===== src/rtl/pp_carry_accum_sreg_pkg.sv =====
// Shared state type and sizing helpers for the Booth partial-product accumulator.
package pp_carry_accum_sreg_pkg;

    localparam int ACC_RADIX_LOG2_DEF = 4;

    typedef enum logic [1:0] {
        ACC_IDLE,
        ACC_ACCUM,
        ACC_DONE
    } acc_state_e;

    function automatic int nsteps(input int w, input int r);
        return w / r;
    endfunction

    function automatic int cnt_w(input int w, input int r);
        return $clog2(nsteps(w, r) + 1);
    endfunction

endpackage


===== src/rtl/pp_carry_accum_sreg.sv =====
// Carry-save accumulator for the radix-2^R Booth multiplier: each accepted step
// shifts sum/carry right by R bits and inserts a new CSA slice on top.
//
// state     | meaning
// ----------|----------------------------------------------------
// ACC_IDLE  | waiting for start; registers hold last contents
// ACC_ACCUM | accepting slices, in_ready=1, step_idx counts steps
// ACC_DONE  | result pair presented, out_valid=1 until consumed
module pp_carry_accum_sreg
    import pp_carry_accum_sreg_pkg::*;
#(
    parameter int  WIDTH      = 32,
    parameter int  RADIX_LOG2 = ACC_RADIX_LOG2_DEF,
    parameter bit  SIGN_EXT   = 1'b1,
    localparam int NSTEPS     = nsteps(WIDTH, RADIX_LOG2),
    localparam int DIN_W      = WIDTH + RADIX_LOG2 - 1,
    localparam int CNT_W      = cnt_w(WIDTH, RADIX_LOG2)
) (
    input  logic                 clk,
    input  logic                 rst_n,
    input  logic                 start,
    input  logic                 in_valid,
    output logic                 in_ready,
    input  logic [DIN_W-1:0]     pp_din,
    input  logic [DIN_W-1:0]     carry_din,
    output logic [WIDTH-1:0]     pp_hi,
    output logic [WIDTH-1:0]     carry_hi,
    output logic [CNT_W-1:0]     step_idx,
    output logic                 out_valid,
    input  logic                 out_ready,
    output logic [2*WIDTH-1:0]   res_pp,
    output logic [2*WIDTH-1:0]   res_carry
);

    if (WIDTH % RADIX_LOG2 != 0) begin : g_bad_width
        $error("pp_carry_accum_sreg: WIDTH must be a multiple of RADIX_LOG2");
    end

    localparam logic [CNT_W-1:0] NSTEPS_C = CNT_W'(NSTEPS);

    acc_state_e           state_q, state_d;
    logic [2*WIDTH-1:0]   acc_pp_q, acc_pp_d;
    logic [2*WIDTH-1:0]   acc_carry_q, acc_carry_d;
    logic [CNT_W-1:0]     step_idx_q, step_idx_d;
    logic                 in_ready_q, in_ready_d;
    logic                 out_valid_q, out_valid_d;

    logic                 step;
    logic                 ext_bit;
    logic [CNT_W-1:0]     step_inc;

    always_comb begin
        state_d     = state_q;
        acc_pp_d    = acc_pp_q;
        acc_carry_d = acc_carry_q;
        step_idx_d  = step_idx_q;
        step        = in_valid && in_ready_q;
        ext_bit     = SIGN_EXT ? pp_din[DIN_W-1] : 1'b0;
        step_inc    = (step_idx_q < NSTEPS_C) ? step_idx_q + CNT_W'(1) : NSTEPS_C;

        // start wins in every state, including a simultaneous slice or result handoff
        if (start) begin
            state_d     = ACC_ACCUM;
            acc_pp_d    = '0;
            acc_carry_d = '0;
            step_idx_d  = '0;
        end else begin
            unique case (state_q)
                ACC_IDLE: ;
                ACC_ACCUM: begin
                    if (step) begin
                        acc_pp_d    = {ext_bit, pp_din, acc_pp_q[WIDTH-1:RADIX_LOG2]};
                        acc_carry_d = {carry_din, 1'b0, acc_carry_q[WIDTH-1:RADIX_LOG2]};
                        step_idx_d  = step_inc;
                        if (step_inc == NSTEPS_C) begin
                            state_d = ACC_DONE;
                        end
                    end
                end
                ACC_DONE: begin
                    if (out_ready) begin
                        state_d = ACC_IDLE;
                    end
                end
                default: state_d = ACC_IDLE;
            endcase
        end

        in_ready_d  = (state_d == ACC_ACCUM);
        out_valid_d = (state_d == ACC_DONE);
    end

    always_ff @(posedge clk) begin
        if (!rst_n) begin
            state_q     <= ACC_IDLE;
            acc_pp_q    <= '0;
            acc_carry_q <= '0;
            step_idx_q  <= '0;
            in_ready_q  <= 1'b0;
            out_valid_q <= 1'b0;
        end else begin
            state_q     <= state_d;
            acc_pp_q    <= acc_pp_d;
            acc_carry_q <= acc_carry_d;
            step_idx_q  <= step_idx_d;
            in_ready_q  <= in_ready_d;
            out_valid_q <= out_valid_d;
        end
    end

    assign in_ready  = in_ready_q;
    assign out_valid = out_valid_q;
    assign step_idx  = step_idx_q;
    assign pp_hi     = acc_pp_q[2*WIDTH-1:WIDTH];
    assign carry_hi  = acc_carry_q[2*WIDTH-1:WIDTH];
    assign res_pp    = acc_pp_q;
    assign res_carry = acc_carry_q;

endmodule


===== config.mk =====
export PLATFORM = ihp-sg13g2
export DESIGN_NAME = pp_carry_accum_sreg
export DESIGN_NICKNAME = d
export VERILOG_FILES = /design/src/rtl/pp_carry_accum_sreg_pkg.sv /design/src/rtl/pp_carry_accum_sreg.sv
export SDC_FILE = /design/constraint.sdc
export NUM_CORES = 1
export LEC_CHECK = 0
export BUFFER_PORTS_ARGS = -buffer_cell sg13g2_buf_4
export CAP_MARGIN = 20
export CORE_UTILIZATION = 30
export DETAILED_ROUTE_END_ITERATION = 12
export PLACE_DENSITY = 0.53
export SETUP_SLACK_MARGIN = 0.4
export SLEW_MARGIN = 20
export SYNTH_ARGS = -nofsm -noshare
export SYNTH_HDL_FRONTEND = slang
export SYNTH_SLANG_ARGS = --single-unit

===== constraint.sdc =====
create_clock -name clk -period 1.01 [get_ports clk]
set_input_delay 0.0505 -clock clk [delete_from_list [all_inputs] [get_ports clk]]
set_output_delay 0.0505 -clock clk [all_outputs]
set_load 0.02 [all_outputs]

===== ihp-sg13g2_excerpts/config.mk =====
# Some lines of ihp-sg13g2/config.mk
# A value set with ?= is a default, which the design's own settings replace.
export DONT_USE_CELLS += \
sg13g2_lgcp_1 \
sg13g2_sighold \
sg13g2_slgcp_1 \
sg13g2_dfrbp_2
export MIN_ROUTING_LAYER    ?= Metal2
export MAX_ROUTING_LAYER    ?= Metal5

===== ihp-sg13g2_excerpts/tech.lef =====
# Some lines of ihp-sg13g2/lef/sg13g2_tech.lef
LAYER Metal1
  TYPE ROUTING ;
  DIRECTION HORIZONTAL ;
  PITCH 0.42 ;
  WIDTH 0.16 ;
END Metal1
LAYER Metal2
  TYPE ROUTING ;
  DIRECTION VERTICAL ;
  PITCH 0.48 ;
  WIDTH 0.20 ;
END Metal2
LAYER Metal3
  TYPE ROUTING ;
  DIRECTION HORIZONTAL ;
  PITCH 0.42 ;
  WIDTH 0.20 ;
END Metal3
LAYER Metal4
  TYPE ROUTING ;
  DIRECTION VERTICAL ;
  PITCH 0.48 ;
  WIDTH 0.20 ;
END Metal4
LAYER Metal5
  TYPE ROUTING ;
  DIRECTION HORIZONTAL ;
  PITCH 0.42 ;
  WIDTH 0.20 ;
END Metal5
# Some lines of ihp-sg13g2/lef/sg13g2_stdcell.lef
SITE CoreSite
  CLASS CORE ;
  SIZE 0.48 BY 3.78 ;
END CoreSite

===== ihp-sg13g2_excerpts/setRC.tcl =====
# Some lines of ihp-sg13g2/setRC.tcl
# Resistance in kohm and capacitance in pF, per um of wire. Final timing uses extracted values instead.
set_layer_rc -layer Metal2 -resistance 2.53519E-03 -capacitance 1.69121E-04
set_layer_rc -layer Metal3 -resistance 1.54329E-03 -capacitance 1.82832E-04
set_layer_rc -layer Metal4 -resistance 6.31424E-04 -capacitance 1.66454E-04
set_layer_rc -layer Metal5 -resistance 6.84051E-04 -capacitance 8.57431E-05
set_wire_rc -signal -resistance 2.07259E-03 -capacitance 1.73072E-04
set_wire_rc -clock -resistance 2.48603E-03 -capacitance 1.44812E-04

===== ihp-sg13g2_excerpts/cells.lib =====
/* Parts of the Liberty data used for synthesis and timing (excerpt, values as in the source).
   Cells: for some kinds of gate, the type with the most instances after synthesis (run 1). It also
   covers part of the worst setup path after synthesis (run 1). Some of that path's arcs have their
   delay table, with only the index points near the path's slews and loads. Further tables are
   examples, with their first few index points only. Other cells, attributes and tables are omitted.
   */
/* ihp-sg13g2/lib/sg13g2_stdcell_typ_1p20V_25C.lib */
library (sg13g2_stdcell_typ_1p20V_25C) {
  delay_model : table_lookup;
  capacitive_load_unit (1,pf);
  leakage_power_unit : "1pW";
  time_unit : "1ns";
  voltage_unit : "1V";
  nom_temperature : 25;
  nom_voltage : 1.2;
  operating_conditions (sg13g2_stdcell_typ_1p20V_25C) {
    process : 1;
    temperature : 25;
    voltage : 1.2;
  }
  lu_table_template (TIMING_DELAY_7x7ds1) {
    variable_1 : input_net_transition;
    variable_2 : total_output_net_capacitance;
  }
  power_lut_template (passive_POWER_7x1ds1) {
    variable_1 : input_transition_time;
  }
  cell (sg13g2_a21oi_1) {
    area : 9.072;
    cell_leakage_power : 114.477;
    pin (Y) {
      direction : "output";
      function : "!((A1*A2)+B1)";
      timing () {
        related_pin : "A1";
        timing_sense : negative_unate;
        timing_type : combinational;
        cell_rise (TIMING_DELAY_7x7ds1) {
          index_1 ("0.0186, 0.0966, 0.174");
          index_2 ("0.001, 0.0234, 0.039");
          values ( \
            "0.0469102, 0.178703, 0.268736", \
            "0.0726478, 0.211162, 0.301619", \
            "0.0867366, 0.238452, 0.33006" \
          );
        }
      }
    }
    pin (A1) {
      direction : "input";
      capacitance : 0.00301392;
      rise_capacitance : 0.00298592;
      fall_capacitance : 0.00304192;
    }
    pin (A2) {
      direction : "input";
      capacitance : 0.00304949;
      rise_capacitance : 0.00309582;
      fall_capacitance : 0.00300316;
    }
    pin (B1) {
      direction : "input";
      capacitance : 0.00287829;
      rise_capacitance : 0.0029488;
      fall_capacitance : 0.00280779;
    }
  }
  cell (sg13g2_buf_1) {
    area : 7.2576;
    cell_leakage_power : 110.317;
    pin (X) {
      direction : "output";
      function : "A";
    }
    pin (A) {
      direction : "input";
      capacitance : 0.00226339;
      rise_capacitance : 0.00229273;
      fall_capacitance : 0.00223405;
    }
  }
  cell (sg13g2_buf_2) {
    area : 9.072;
    pin (X) {
      direction : "output";
      function : "A";
      timing () {
        related_pin : "A";
        timing_sense : positive_unate;
        timing_type : combinational;
        cell_rise (TIMING_DELAY_7x7ds1) {
          index_1 ("0.0186, 0.0966");
          index_2 ("0.001, 0.0468");
          values ( \
            "0.0560683, 0.126202", \
            "0.0935084, 0.164723" \
          );
        }
      }
    }
    pin (A) {
      direction : "input";
      capacitance : 0.00261926;
      rise_capacitance : 0.002663;
      fall_capacitance : 0.00257552;
    }
  }
  cell (sg13g2_buf_8) {
    area : 23.5872;
    pin (X) {
      direction : "output";
      function : "A";
      timing () {
        related_pin : "A";
        timing_sense : positive_unate;
        timing_type : combinational;
        cell_rise (TIMING_DELAY_7x7ds1) {
          index_1 ("0.0186, 0.0966");
          index_2 ("0.001, 0.1872, 0.312");
          values ( \
            "0.0558704, 0.128711, 0.172578", \
            "0.0936785, 0.167695, 0.211413" \
          );
        }
      }
    }
    pin (A) {
      direction : "input";
      capacitance : 0.00856578;
      rise_capacitance : 0.00870885;
      fall_capacitance : 0.00842272;
    }
  }
  cell (sg13g2_dfrbpq_1) {
    area : 48.9888;
    cell_leakage_power : 510.516;
    pin (Q) {
      direction : "output";
      function : "IQ";
      timing () {
        related_pin : "CLK";
        timing_sense : non_unate;
        timing_type : rising_edge;
        cell_rise (TIMING_DELAY_7x7ds1) {
          index_1 ("0.0186, 0.0966");
          index_2 ("0.0234, 0.039, 0.0648");
          values ( \
            "0.221556, 0.264872, 0.336742", \
            "0.259702, 0.303134, 0.374646" \
          );
        }
      }
    }
    pin (CLK) {
      direction : "input";
      capacitance : 0.00276968;
      rise_capacitance : 0.00296935;
      fall_capacitance : 0.00253673;
      internal_power () {
        rise_power (passive_POWER_7x1ds1) {
          index_1 ("0.0186, 0.0966");
          values ( \
            "0.0110468, 0.0106605" \
          );
        }
      }
    }
    pin (D) {
      direction : "input";
      capacitance : 0.00141962;
      rise_capacitance : 0.00140953;
      fall_capacitance : 0.00142972;
    }
    pin (RESET_B) {
      direction : "input";
      capacitance : 0.00508666;
      rise_capacitance : 0.00509659;
      fall_capacitance : 0.00507838;
    }
    ff (IQ,IQN) {
      clear : "RESET_B'";
      clocked_on : "CLK";
      next_state : "D";
    }
  }
  cell (sg13g2_nand3_1) {
    area : 9.072;
    cell_leakage_power : 87.1848;
    pin (Y) {
      direction : "output";
      function : "!(A*B*C)";
      timing () {
        related_pin : "C";
        timing_sense : negative_unate;
        timing_type : combinational;
        cell_fall (TIMING_DELAY_7x7ds1) {
          index_1 ("0.0186, 0.0966");
          index_2 ("0.001, 0.0234");
          values ( \
            "0.0571511, 0.192513", \
            "0.0828929, 0.223763" \
          );
        }
      }
    }
    pin (A) {
      direction : "input";
      capacitance : 0.00287977;
      rise_capacitance : 0.00291574;
      fall_capacitance : 0.0028438;
    }
    pin (B) {
      direction : "input";
      capacitance : 0.00300949;
      rise_capacitance : 0.00311491;
      fall_capacitance : 0.00290407;
    }
    pin (C) {
      direction : "input";
      capacitance : 0.00297917;
      rise_capacitance : 0.00310025;
      fall_capacitance : 0.00285809;
    }
  }
  cell (sg13g2_nor2b_1) {
    area : 9.072;
    pin (Y) {
      direction : "output";
      function : "!(A+!B_N)";
      timing () {
        related_pin : "B_N";
        timing_sense : positive_unate;
        timing_type : combinational;
        cell_rise (TIMING_DELAY_7x7ds1) {
          index_1 ("0.0966, 0.174, 0.3294");
          index_2 ("0.001, 0.0234, 0.039");
          values ( \
            "0.105429, 0.236985, 0.327056", \
            "0.126989, 0.258726, 0.348764", \
            "0.15766, 0.290193, 0.380441" \
          );
        }
      }
    }
    pin (A) {
      direction : "input";
      capacitance : 0.00292348;
      rise_capacitance : 0.00299738;
      fall_capacitance : 0.00284958;
    }
    pin (B_N) {
      direction : "input";
      capacitance : 0.00226593;
      rise_capacitance : 0.00229613;
      fall_capacitance : 0.00223574;
    }
  }
  cell (sg13g2_or4_1) {
    area : 14.5152;
    cell_leakage_power : 124.109;
    pin (X) {
      direction : "output";
      function : "(A+B+C+D)";
    }
    pin (A) {
      direction : "input";
      capacitance : 0.00258785;
      rise_capacitance : 0.00260102;
      fall_capacitance : 0.00257468;
    }
    pin (B) {
      direction : "input";
      capacitance : 0.00249715;
      rise_capacitance : 0.00253225;
      fall_capacitance : 0.00246206;
    }
    pin (C) {
      direction : "input";
      capacitance : 0.00246439;
      rise_capacitance : 0.00251537;
      fall_capacitance : 0.00241342;
    }
    pin (D) {
      direction : "input";
      capacitance : 0.00238229;
      rise_capacitance : 0.00248657;
      fall_capacitance : 0.00227801;
    }
  }
}

Use of the excerpt's cells after synthesis (run 1)
{"cell_type": "dfrbpq_1", "count": 125, "total_area_um2": 6123.6}
{"cell_type": "nand3_1", "count": 124, "total_area_um2": 1124.9}
{"cell_type": "a21oi_1", "count": 121, "total_area_um2": 1097.7}
{"cell_type": "buf_1", "count": 78, "total_area_um2": 566.1}
{"cell_type": "buf_2", "count": 35, "total_area_um2": 317.5}
{"cell_type": "buf_8", "count": 11, "total_area_um2": 259.5}
{"cell_type": "or4_1", "count": 3, "total_area_um2": 43.5}
{"cell_type": "nor2b_1", "count": 2, "total_area_um2": 18.1}
{"cell_type": "types not in the excerpt (14)", "count": 145, "total_area_um2": 1121.3}
{"cell_type": "all cells", "count": 644, "total_area_um2": 10672.3}

Cell delays on the worst setup path before layout (run 1)
Ideal clock, no wire load.
{"block": "synth_launch", "path_type": "register to register", "launch_clk_at_ns": 0.0000}
{"cell_type": "dfrbpq_1", "arc": "CLK -> Q", "edge_in_out": "rise -> rise", "in_slew_ns": 0.0000, "fanout": 4, "load_pF": 0.0280, "cell_delay_ns": 0.2252}
{"cell_type": "nor2b_1", "arc": "B_N -> Y", "edge_in_out": "rise -> rise", "in_slew_ns": 0.1216, "fanout": 1, "load_pF": 0.0027, "cell_delay_ns": 0.1222}
{"cell_type": "buf_2", "arc": "A -> X", "edge_in_out": "rise -> rise", "in_slew_ns": 0.0556, "fanout": 4, "load_pF": 0.0167, "cell_delay_ns": 0.0980}
{"cell_type": "buf_8", "arc": "A -> X", "edge_in_out": "rise -> rise", "in_slew_ns": 0.0467, "fanout": 10, "load_pF": 0.0810, "cell_delay_ns": 0.1010}
{"cell_type": "buf_8", "arc": "A -> X", "edge_in_out": "rise -> rise", "in_slew_ns": 0.0540, "fanout": 10, "load_pF": 0.0310, "cell_delay_ns": 0.0848}
{"cell_type": "nand3_1", "arc": "C -> Y", "edge_in_out": "rise -> fall", "in_slew_ns": 0.0304, "fanout": 1, "load_pF": 0.0030, "cell_delay_ns": 0.0735}
{"cell_type": "a21oi_1", "arc": "A1 -> Y", "edge_in_out": "fall -> rise", "in_slew_ns": 0.0662, "fanout": 1, "load_pF": 0.0014, "cell_delay_ns": 0.0651}
{"block": "synth_capture", "arrival_ns": 0.7698, "required_time_ns": 0.8860, "slack_ns": 0.1163}

==> out/qor.log, run 1 <==
[worst_setup_path] worst setup slack for register-to-register paths 0.05 ns
[logic_synthesis] multiplexer fraction of the synthesized cell area 0
[worst_setup_path] arrival time of data at the critical path endpoint 1.20 ns
[cells_and_area] number of diodes 0
[logic_synthesis] Cell Area, Synth 10,700 um2
[logic_synthesis] proportion of synthesized chip area in sequential cells 0.574
[logic_synthesis] Gate Count Post-Synth 644
[min_path] number of instances on the worst hold path 4
[logic_synthesis] count of unique library cells instantiated by Yosys 22
[cells_and_area] share of layout cells above drive strength 1 0.451
[die] tap cell instance count 0
[cells_and_area] leading cell type in the layout, fill and taps excluded sg13g2_buf_8
[worst_setup_path] element type at the critical path end flop
[sta] max-fanout violation count 1
[cells_and_area] total number of nets in the final design 1,344
[drt] final wirelength 33,500 um
[clock_tree] worst skew pair latency 0.37 ns
[min_path] hold endpoint res_pp[49]
[logic_synthesis] dominant combinational cell family by area after synthesis simple AND/OR/NAND/NOR gates
[min_path] classification of the worst-slack hold path primary input to flop
[logic_synthesis] Synth top area share 0.574
[cells_and_area] fillers 1,614
[drt] highest routed metal layer Metal4
[power_and_ir_drop] total power draw 15.2 mW
[global_routing] largest net degree at the start of global routing 17
[cells_and_area] footprint of the multi-input gates 3630 um2
[worst_setup_path] cell family with the largest share of critical-path delay buffers and inverters
[sta] Max Transition Viols Final 0
[global_routing] global-route wire length before repair 50,500 um
[logic_synthesis] number of warnings reported in the yosys synthesis log 1
[worst_setup_path] most frequent cell on the critical path sg13g2_buf_16
[clock_tree] Clock Path Buffers 3
[die] placement row count 49
[power_and_ir_drop] total power per unit cell area 677 nW/um2
[die] core box area 34,900 um2
[worst_setup_path] Worst R2R End res_pp[41]
[worst_setup_path] cell breakdown of the critical path nor2b_2 -> buf_8 -> buf_16 -> buf_16 -> nand3_1 -> a21oi_2
[drt] via density per instance 4.90
[clock_tree] htree depth 5
[logic_synthesis] share of the synthesized netlist area taken by xor and xnor gates 0
[drt] iteration count of the initial detailed-routing pass 4
[drt] number of nets with antenna violations after detailed routing 0
[global_routing] antenna violations before repair 0
[power_and_ir_drop] net switching power figure 2.61 mW
[drt] Residual DRC 0
[drt] number of violations reported at the end of detailed-routing iteration 0 254
[placed_design] IO buf count 264
[sta] hold violation count in the final report 0
[cells_and_area] area growth from synthesis to layout 110%
[min_path] Worst Min Path Start in_valid
[worst_setup_path] crit path max-delay cell type sg13g2_dfrbpq_2
[die] die width 224 um
[clock_tree] number of buffers created by CTS 49
[worst_setup_path] startpoint class of the critical path flop
[clock_tree] clock tree sinks 125
[logic_synthesis] fraction of the mapped netlist area in simple logic gates 0.204
[drt] sum of Metal3 wire segment lengths after detailed routing 13,800 um
[logic_synthesis] number of register bits inferred by synthesis 125
[drt] total via count in the routed design 6,220
[cells_and_area] core utilization of the finished layout 0.643
[drt] Metal4 layer wire length in the routed design 250 um
[sta] setup repair after global routing missed its margin yes
[logic_synthesis] average instance area after synthesis 16.6 um2
[global_routing] Remaining Overflow, GRT 0
[global_routing] via count of the first global-routing pass 6,695
[drt] wire length per cell 26.4 um
[sta] post-layout worst setup margin 0.0531 ns
[sta] clock period minus final worst setup slack 0.957 ns
[sta] Final Cycle Share 0.947
[power_and_ir_drop] sequential group share of total power 0.454
[clock_tree] Clock Root Buffer sg13g2_buf_8
[die] effective utilization at floorplan 0.306
[die] Die Footprint 50,000 um2
[sta] Setup TNS Final 0 ns
[worst_setup_path] CP Buf/Inv Count 3
[die] I/O pin count 273
[worst_setup_path] Worst Reg-to-Reg Cells 6
[worst_setup_path] category of the critical setup timing path flop to flop
[global_routing] Total Routing Usage GR 0.0879
[sta] f_max 1.05 GHz
[status] violated checks max-fanout violations
[power_and_ir_drop] proportion of total power due to net switching 0.172
[sta] count of final setup violators 0
[clock_tree] CTS tree done
[power_and_ir_drop] static leakage power 1090 nW
[status] result of the run complete, but fails checks
[placed_design] worst setup slack after placement -0.0173 ns
[worst_setup_path] CP peak stage delay 0.19 ns
[die] vertical die dimension 224 um
[logic_synthesis] Compound-Gate Fraction of Synth Area 0.106
[logic_synthesis] most area-consuming cells after synthesis sg13g2_dfrbpq_1 (57%), sg13g2_nand3_1 (11%), sg13g2_a21oi_1 (10%), sg13g2_nand2_1 (8.3%), sg13g2_buf_1 (5.3%)
[power_and_ir_drop] combinational cell fraction of total power 0.110
[placed_design] detailed-placement wirelength estimate 22,500 um
[cells_and_area] total area of sequential cells 6350 um2
[power_and_ir_drop] worst vdd rail ir drop 0.0128 V
[worst_setup_path] maximum fanout count along the critical path 8
[logic_synthesis] library cell with the largest summed area after synthesis sg13g2_dfrbpq_1
[worst_setup_path] startpoint of the worst-slack reg-to-reg timing path state_q[0]
[sta] normalized max-slew margin 0.909
[power_and_ir_drop] share of power burned in the clock network 0.436
[drt] total routed wire length on the Metal2 layer 19,400 um
[clock_tree] clock-pin slew reported for the worst setup and hold paths after clock tree synthesis 0.02 ns
[sta] Slew @ Worst Pin 0.227 ns
[run] max-capacitance violation count 0
[placed_design] final weighted congestion in routability-driven placement 0.575
[worst_setup_path] CP required 1.25 ns
[sta] skew final 0.00819 ns
[power_and_ir_drop] Pint 12.6 mW
[cells_and_area] most used cells in the layout excluding fill and tap cells sg13g2_buf_8 (241), sg13g2_buf_1 (171), sg13g2_tiehi (125)
[layer usage]
metal,vias up,GRT usage
Metal1,3347,-
Metal2,2832,0.233
Metal3,41,0.130
Metal4,0,0
Metal5,-,0
[metrics by stage]
step	std cells	hold WS [ns]	cell area, um2
CTS	1241	0.0411	21800
global route	1270	0.0672	22400
detailed placement	1007	0.226	15300
floorplan	775	0.157	11700
finish	1270	0.0718	22400
global placement	1007	0.223	15300
[flip-flops by register name (all words and copies together), names as in the netlist]
| name | cells |
|---|---|
| step_idx | 4 |
| res_carry | 56 |
| res_pp | 63 |
| state_q | 2 |
[cell type report]
cell class                 count  share of cell area
timing repair buffer         572               0.444
sequential                   125               0.283
clock inverter                 3            0.000729
multi-input combinational    386               0.162
inverter                       2            0.000486
tie                          133              0.0431
clock buffer                  49              0.0671
[cell families (layout without fill, tap and decap cells)]
kind of cell / Yosys count / after routing
simple gates: 262 / 262
compound gates: 124 / 124
buf+inv: 131 / 626
flops: 125 / 125
other cells: 2 / 133
[repair_timing]
item | in CTS | in global routing
endpoints found under the setup margin | 315 | 315
hold endpoints to repair | 74 | 0
pin swaps | 95 | 114
cloned | 0 | 0
gates resized for setup | 414 | 62
setup buffers | 109 | 29
hold buffers | 73 | 0
[power groups by stage]
stage / registers (mW) / clock network (mW) / logic [mW]
finish: 6.88 / 6.62 / 1.67
global route: 6.88 / 6.97 / 1.77
CTS: 6.88 / 6.70 / 1.55
floorplan: 6.90 / 0 / 0.472
detailed placement: 6.88 / 0 / 0.957
global placement: 6.88 / 0 / 0.959
[worst max path at each step]
stage	from	endpoint	cells after the start
CTS	state_q[0]	res_carry[18]	6
global placement	state_q[0]	res_carry[43]	6
finish	state_q[0]	res_pp[41]	6
global route	state_q[1]	step_idx[2]	6
floorplan	state_q[0]	res_carry[10]	6
detailed placement	state_q[0]	res_carry[55]	6
[worst min-delay path: cells and delay by family]
kind	cells	cell delay, ns
buffers and inverters	2	0.23
and+or+nand+nor	1	0.06
AOI/OAI and AO/OA	1	0.05
[synth_stat cells, drive strengths merged]
cell / instances
a21oi: 121
tiehi: 1
tielo: 1
nor2: 1
dfrbpq: 125
nand2b: 4
nand3: 124
nand4: 1
and3: 1
nand3b: 1
nand2: 122
a21o: 1
buf: 129
or4: 3
inv: 2
or2: 1
and2: 2
o21ai: 2
nor2b: 2
No activity file was read; power rests on OpenSTA's default activity.
==> inputs of run 2 (changes only) <==
--- a/config.mk
+++ b/config.mk
@@ -5,11 +5,12 @@
 export SDC_FILE = /design/constraint.sdc
 export NUM_CORES = 1
 export LEC_CHECK = 0
+export ABC_AREA = 1
 export BUFFER_PORTS_ARGS = -buffer_cell sg13g2_buf_4
 export CAP_MARGIN = 20
 export CORE_UTILIZATION = 30
 export DETAILED_ROUTE_END_ITERATION = 12
-export PLACE_DENSITY = 0.53
+export PLACE_DENSITY = 0.52
 export SETUP_SLACK_MARGIN = 0.4
 export SLEW_MARGIN = 20
 export SYNTH_ARGS = -nofsm -noshare
==> run 2 against run 1 <==
The run ends with negative hold slack, max-fanout violations unresolved. Utilization shrank 3.0 points. Largest cell class unchanged. Setup slack gained 0.019 ns. Sequential share of layout area shrank 0.74 points. Maximum frequency grew 2.0%. Critical endpoint is now res_pp[54]. Synthesized cell count shrank 1.9%. Area after synthesis grew 7.2%. Register-to-register slack gained 0.02 ns. Clock skew grew 0.0047 ns. Routed wire length shrank 7.0%.
==> out/qor.log, run 2 <==
[status] result of the run complete, but fails checks
[status] violated checks negative hold slack, max-fanout violations
[min_path] Worst Min Path Start rst_n
[clock_tree] number of buffers created by CTS 49
[worst_setup_path] CP required 1.24 ns
[cells_and_area] final std cells w/o fill 1,275
[die] tap cell instance count 0
[power_and_ir_drop] static leakage power 1220 nW
[sta] normalized max-slew margin 0.920
[logic_synthesis] multiplexer fraction of the synthesized cell area 0
[clock_tree] clock-pin slew reported for the worst setup and hold paths after clock tree synthesis 0.02 ns
[sta] Final Cycle Share 0.929
[placed_design] final weighted congestion in routability-driven placement 0.553
[worst_setup_path] startpoint of the worst-slack reg-to-reg timing path state_q[0]
[min_path] number of instances on the worst hold path 3
[clock_tree] worst skew pair latency 0.37 ns
[logic_synthesis] Cell Area, Synth 11,400 um2
[sta] count of final setup violators 0
[global_routing] largest net degree at the start of global routing 17
[cells_and_area] share of layout cells above drive strength 1 0.616
[sta] worst hold slack -0.152 ns
[worst_setup_path] Worst Reg-to-Reg Cells 9
[global_routing] antenna violations before repair 0
[clock_tree] htree depth 5
[power_and_ir_drop] share of power burned in the clock network 0.427
[power_and_ir_drop] sequential group share of total power 0.453
[logic_synthesis] Compound-Gate Fraction of Synth Area 0.00555
[logic_synthesis] number of warnings reported in the yosys synthesis log 1
[worst_setup_path] worst setup slack for register-to-register paths 0.07 ns
[die] die width 230 um
[cells_and_area] number of flip-flops under the largest register name 63
[sta] clock period minus final worst setup slack 0.938 ns
[logic_synthesis] most frequent cells after synthesis sg13g2_nor2_1 (173), sg13g2_dfrbpq_1 (125), sg13g2_buf_1 (76)
[placed_design] worst setup slack after placement 0.0412 ns
[placed_design] post-place instance area 15,800 um2
[drt] number of violations reported at the end of detailed-routing iteration 0 143
[sta] f_max 1.07 GHz
[worst_setup_path] Worst R2R End res_pp[54]
[logic_synthesis] proportion of synthesized chip area in sequential cells 0.535
[clock_tree] hold-fix buffer count after cts 73
[power_and_ir_drop] Pint 12.8 mW
[cells_and_area] leading cell type in the layout, fill and taps excluded sg13g2_buf_8
[worst_setup_path] category of the critical setup timing path flop to flop
[cells_and_area] final standard cell area without fillers 23,000 um2
[placed_design] IO buf count 264
[sta] hold violation count in the final report 3
[die] Die Footprint 53,000 um2
[cells_and_area] total number of nets in the final design 1,347
[die] placement row count 51
[drt] iteration count of the initial detailed-routing pass 4
[sta] Max Transition Viols Final 0
[power_and_ir_drop] total power draw 15.5 mW
[drt] Residual DRC 0
[worst_setup_path] element type at the critical path end flop
[logic_synthesis] top_reg_cell synth sg13g2_dfrbpq_1
[min_path] classification of the worst-slack hold path primary input to flop
[logic_synthesis] most area-consuming cells after synthesis sg13g2_dfrbpq_1 (54%), sg13g2_nor2_1 (11%), sg13g2_nor3_2 (10%), sg13g2_nor2_2 (6.8%), sg13g2_buf_1 (4.8%)
[logic_synthesis] count of unique library cells instantiated by Yosys 21
[global_routing] Total Routing Usage GR 0.0742
[clock_tree] clock tree sinks 125
[clock_tree] Clock Root Buffer sg13g2_buf_8
[global_routing] global-route wire length before repair 44,700 um
[logic_synthesis] library cell with the largest summed area after synthesis sg13g2_dfrbpq_1
[power_and_ir_drop] worst vdd rail ir drop 0.0119 V
[cells_and_area] number of diodes 0
[die] vertical die dimension 230 um
[sta] post-layout worst setup margin 0.0720 ns
[placed_design] instance count after placement with tap cells included 988
[die] core box area 37,600 um2
[power_and_ir_drop] proportion of total power due to net switching 0.177
[worst_setup_path] crit path max-delay cell type sg13g2_dfrbpq_2
[worst_setup_path] cell family with the largest share of critical-path delay buffers and inverters
[global_routing] Remaining Overflow, GRT 0
[logic_synthesis] most repeated cell in the gate-level netlist after synthesis sg13g2_nor2_1
[logic_synthesis] average instance area after synthesis 18.1 um2
[drt] wire length per cell 24.4 um
[sta] Slew @ Worst Pin 0.200 ns
[min_path] hold endpoint state_q[0]
[clock_tree] CTS tree done
[logic_synthesis] Gate Count Post-Synth 632
[power_and_ir_drop] total power per unit cell area 673 nW/um2
[power_and_ir_drop] combinational cell fraction of total power 0.120
[logic_synthesis] fraction of the mapped netlist area in simple logic gates 0.326
[worst_setup_path] arrival time of data at the critical path endpoint 1.17 ns
[power_and_ir_drop] net switching power figure 2.75 mW
[cells_and_area] most used cells in the layout excluding fill and tap cells sg13g2_buf_8 (245), sg13g2_buf_1 (159), sg13g2_nor2_2 (150)
[worst_setup_path] CP Buf/Inv Count 5
[drt] via density per instance 4.44
[run] max-capacitance violation count 0
[worst_setup_path] cell breakdown of the critical path inv_2 -> nor2_2 -> nand2_2 -> buf_8 -> inv_16 -> buf_16 -> buf_16 -> nor2_2 -> nor3_2
[drt] final wirelength 31,100 um
[sta] Setup TNS Final 0 ns
[sta] max-fanout violation count 1
[logic_synthesis] share of the synthesized netlist area taken by xor and xnor gates 0
[worst_setup_path] maximum fanout count along the critical path 8
[die] I/O pin count 273
[worst_setup_path] startpoint class of the critical path flop
[clock_tree] Clock Path Buffers 3
[sta] skew final 0.0128 ns
[cells_and_area] area growth from synthesis to layout 101%
[logic_synthesis] dominant combinational cell family by area after synthesis simple AND/OR/NAND/NOR gates
[die] effective utilization at floorplan 0.305
[logic_synthesis] number of register bits inferred by synthesis 125
[drt] number of nets with antenna violations after detailed routing 0
[logic_synthesis] Synth top area share 0.535
[sta] setup repair after global routing missed its margin yes
[worst_setup_path] CP peak stage delay 0.18 ns
[global_routing] via count of the first global-routing pass 6,221
[placed_design] detailed-placement wirelength estimate 21,300 um
[drt] total via count in the routed design 5,667
==> run 2: changes by cell type after synthesis, sizes merged, moves of 2 or more <==
cell and change:
a21oi -115, inv +7, nor3 +119, and2 -2
nand2 -112, buf -16, nand3 -123, nor2 +244
nor2b -2, or4 -3, nand2b -4
==> run 2: worst reg2reg max path: stages (launching register included) <==
cell and delay [ns]:
sg13g2_dfrbpq_2 0.18, sg13g2_inv_2 0.03, sg13g2_nor2_2 0.06, sg13g2_nand2_2 0.09, sg13g2_buf_8 0.12, sg13g2_inv_16 0.05, sg13g2_buf_16 0.09, sg13g2_buf_16 0.08
sg13g2_nor2_2 0.03, sg13g2_nor3_2 0.08
==> run 2: how the worst max path moves through the flow <==
stage	from	to	slack, ns	cells after the start
final	state_q[0]	res_pp[54]	0.07	9
after global routing	state_q[0]	state_q[1]	0.01	9
after CTS	state_q[0]	res_pp[62]	0.11	8
after detailed placement	state_q[0]	res_carry[9]	0.04	8
after global placement	rst_n	res_pp[45]	0.05	7
after floorplan	state_q[0]	res_carry[27]	0.15	9
==> run 2: what timing repair did <==
item,in CTS,in global routing
resized for setup,386,119
setup endpoints to repair,315,315
hold endpoints to repair,76,3
setup buffers,113,47
pin swaps,13,32
==> run 2: metal layers <==
metal   vias to the layer above  routed length, um  global-route usage
Metal3                       22              13400               0.120
Metal5                        -                  0                   0
Metal1                     3205                  -                   -
Metal2                     2440              17600               0.182
Metal4                        0                110                   0
==> run 2: logic make-up (layout without fill, tap and decap cells) <==
family                 Yosys count  after routing
AOI/OAI and AO/OA                7              7
buffers and inverters          122            634
DFF                            125            125
other                            2            133
and+or+nand+nor                376            376
==> run 2: stage by stage <==
| step | utilization | hold slack [ns] |
|---|---|---|
| after floorplan | - | 0.135 |
| after global placement | 0.419 | 0.221 |
| after detailed placement | 0.419 | 0.219 |
| after CTS | 0.579 | -0.167 |
| after global routing | 0.613 | -0.174 |
| final | 0.613 | -0.152 |
==> run 2: cell type report <==
cell class              count  area [um2]
flip-flops and latches    125        6350
tie cells                 133         965
clock buffers              51        1520
inverters                   9        87.1
fillers                  1850       14500
repair buffers            571        9700
multi-input cells         383        4390
clock inverters             3        16.3
==> run 2: power by group through the flow <==
stage                     Combinational [mW]  Clock [mW]  Sequential (mW)
after detailed placement                1.13           0             7.01
after CTS                               1.68        6.73             7.03
after global placement                  1.13           0             7.01
after floorplan                        0.636           0             7.06
final                                   1.86        6.62             7.02
after global routing                    1.98        7.00             7.03
==> inputs of run 3 (changes only) <==
--- a/config.mk
+++ b/config.mk
@@ -11,7 +11,7 @@
 export CORE_UTILIZATION = 30
 export DETAILED_ROUTE_END_ITERATION = 12
 export PLACE_DENSITY = 0.52
-export SETUP_SLACK_MARGIN = 0.4
+export SETUP_SLACK_MARGIN = 0.15
 export SLEW_MARGIN = 20
 export SYNTH_ARGS = -nofsm -noshare
 export SYNTH_HDL_FRONTEND = slang
==> run 3 against run 2 <==
Setup slack worse by 0.0070 ns. Sequential share of layout area is 2.8 points higher. Register-to-register slack about the same. Clock-buffer cell count stayed put. Routed wire length shrank 11%. Cell count decreased by 11%. Design area shrank 12%. Sequential power fell by 0.9%. First-iteration DRC count is 21% higher. The flow finishes with violations (max-fanout violations). Via count shrank 8.2%. Sequential cell count unchanged. Critical path depth is the same.
==> out/qor.log, run 3 (same netlist as run 2, synthesis figures left out) <==
[placed_design] final weighted congestion in routability-driven placement 0.553
[min_path] Worst Min Path Start rst_n
[worst_setup_path] cell breakdown of the critical path inv_2 -> nor2_2 -> nand2_2 -> buf_8 -> inv_16 -> buf_16 -> buf_16 -> nor2_2 -> nor3_2
[min_path] hold endpoint state_q[0]
[clock_tree] Clock Path Buffers 3
[die] I/O pin count 273
[power_and_ir_drop] net switching power figure 2.66 mW
[placed_design] instance count after placement with tap cells included 984
[power_and_ir_drop] share of power burned in the clock network 0.435
[cells_and_area] total area of sequential cells 6130 um2
[power_and_ir_drop] sequential group share of total power 0.459
[global_routing] global-route wire length before repair 40,900 um
[worst_setup_path] CP required 1.25 ns
[cells_and_area] area growth from synthesis to layout 76.4%
[die] vertical die dimension 230 um
[clock_tree] number of buffers created by CTS 49
[drt] Metal4 layer wire length in the routed design 21 um
[clock_tree] clock-pin slew reported for the worst setup and hold paths after clock tree synthesis 0.02 ns
[cells_and_area] fillers 2,043
[sta] hold violation count in the final report 0
[worst_setup_path] cell family with the largest share of critical-path delay buffers and inverters
[worst_setup_path] element type at the critical path end flop
[status] violated checks max-fanout violations
[power_and_ir_drop] static leakage power 1310 nW
[status] result of the run complete, but fails checks
[drt] sum of Metal3 wire segment lengths after detailed routing 11,900 um
[placed_design] IO buf count 264
[global_routing] Total Routing Usage GR 0.0674
[drt] via density per instance 4.59
[power_and_ir_drop] Pint 12.5 mW
[drt] iteration count of the initial detailed-routing pass 4
[cells_and_area] leading cell type in the layout, fill and taps excluded sg13g2_buf_4
[power_and_ir_drop] worst vdd rail ir drop 0.0147 V
[clock_tree] clock tree sinks 125
[worst_setup_path] arrival time of data at the critical path endpoint 1.19 ns
[global_routing] largest net degree at the start of global routing 17
[worst_setup_path] Worst R2R End res_pp[60]
[global_routing] via count of the first global-routing pass 5,819
[global_routing] antenna violations before repair 0
[die] placement row count 51
[worst_setup_path] crit path max-delay cell type sg13g2_dfrbpq_2
[drt] Residual DRC 0
[sta] count of final setup violators 0
[sta] clock period minus final worst setup slack 0.945 ns
[global_routing] Remaining Overflow, GRT 0
[power_and_ir_drop] proportion of total power due to net switching 0.176
[sta] Slew @ Worst Pin 0.239 ns
[clock_tree] Clock Root Buffer sg13g2_buf_8
[sta] skew final 0.00438 ns
[worst_setup_path] CP Buf/Inv Count 5
[drt] total via count in the routed design 5,201
[die] Die Footprint 53,000 um2
[sta] f_max 1.06 GHz
[placed_design] post-place instance area 15,600 um2
[clock_tree] htree depth 5
[sta] max-fanout violation count 1
[cells_and_area] number of diodes 0
[sta] setup repair after global routing missed its margin yes
[clock_tree] CTS tree done
[worst_setup_path] startpoint class of the critical path flop
[cells_and_area] footprint of the multi-input gates 4390 um2
[cells_and_area] share of layout cells above drive strength 1 0.577
[worst_setup_path] CP peak stage delay 0.18 ns
[drt] final wirelength 27,800 um
[sta] Setup TNS Final 0 ns
[cells_and_area] number of flip-flops under the largest register name 63
[worst_setup_path] startpoint of the worst-slack reg-to-reg timing path state_q[0]
[sta] Final Cycle Share 0.936
[cells_and_area] final std cells w/o fill 1,133
[die] effective utilization at floorplan 0.305
[clock_tree] worst skew pair latency 0.36 ns
[sta] normalized max-slew margin 0.905
[power_and_ir_drop] total power per unit cell area 752 nW/um2
[drt] number of nets with antenna violations after detailed routing 0
[cells_and_area] core utilization of the finished layout 0.537
[die] core box area 37,600 um2
[cells_and_area] total number of nets in the final design 1,205
[die] die width 230 um
[drt] number of violations reported at the end of detailed-routing iteration 0 173
[cells_and_area] most used cells in the layout excluding fill and tap cells sg13g2_buf_4 (270), sg13g2_nor2_2 (148), sg13g2_tiehi (125)
[run] max-capacitance violation count 0
[min_path] classification of the worst-slack hold path primary input to flop
[die] tap cell instance count 0
[power_and_ir_drop] combinational cell fraction of total power 0.106
[placed_design] detailed-placement wirelength estimate 21,000 um
[min_path] number of instances on the worst hold path 4
[worst_setup_path] worst setup slack for register-to-register paths 0.06 ns
[cells_and_area] final standard cell area without fillers 20,200 um2
[drt] total routed wire length on the Metal2 layer 15,900 um
[drt] wire length per cell 24.6 um
[sta] Max Transition Viols Final 0
[worst_setup_path] Worst Reg-to-Reg Cells 9
[worst_setup_path] category of the critical setup timing path flop to flop
[worst_setup_path] maximum fanout count along the critical path 8
-- run 3: worst register-to-register path: stages (launching register included) --
cell             delay [ns]
sg13g2_dfrbpq_2        0.18
sg13g2_inv_2           0.03
sg13g2_nor2_2          0.06
sg13g2_nand2_2         0.09
sg13g2_buf_8           0.11
sg13g2_inv_16          0.05
sg13g2_buf_16          0.09
sg13g2_buf_16          0.09
sg13g2_nor2_2          0.03
sg13g2_nor3_2          0.08
-- run 3: layout make-up --
type	instances	area share
multi-input combinational	383	0.217
timing repair buffer	429	0.351
tie	133	0.0478
clock inverter	3	0.000809
inverter	9	0.00413
sequential	125	0.304
clock buffer	51	0.0752
-- run 3: worst max path at each step --
stage                from       endpoint  slack (ns)  cells after the start
3_5_place_dp   state_q[0]  res_carry[37]        0.03                      9
5_1_grt        state_q[0]     state_q[0]      0.0008                     10
4_1_cts        state_q[0]      res_pp[7]        0.08                      9
3_3_place_gp   state_q[0]     res_pp[30]        0.05                      9
2_1_floorplan  state_q[0]  res_carry[27]        0.15                      9
6_report       state_q[0]     res_pp[60]        0.06                      9
-- run 3: power groups by stage --
stage / sequential (mW) / clock (mW) / combinational [mW]
floorplan: 7.06 / 0 / 0.617
global placement: 7.01 / 0 / 1.11
detailed placement: 7.01 / 0 / 1.11
CTS: 6.96 / 6.70 / 1.45
global route: 6.97 / 6.96 / 1.73
finish: 6.96 / 6.60 / 1.61
-- run 3: routing by layer --
metal | vias up | global-route usage | part of all wire
Metal1 | 2928 | - | -
Metal2 | 2269 | 0.166 | 0.57
Metal5 | - | 0 | 0
Metal4 | 0 | 0 | 0.00075
Metal3 | 4 | 0.109 | 0.43
-- run 3: timing repair --
item / CTS / global route
gates resized for setup: 106 / 114
pin swaps: 12 / 42
endpoints found under the setup margin: 118 / 128
hold endpoints to repair: 76 / 0
hold buffers: 74 / 0
setup buffers: 13 / 8
-- run 3: per-stage QoR --
stage               worst slack, ns  hold WS, ns  total power, mW
detailed placement           0.0316        0.218             8.12
floorplan                     0.146        0.135             7.67
CTS                          0.0849        0.203             15.1
global route               0.000825        0.201             15.7
global placement             0.0517        0.216             8.12
finish                       0.0649        0.228             15.2
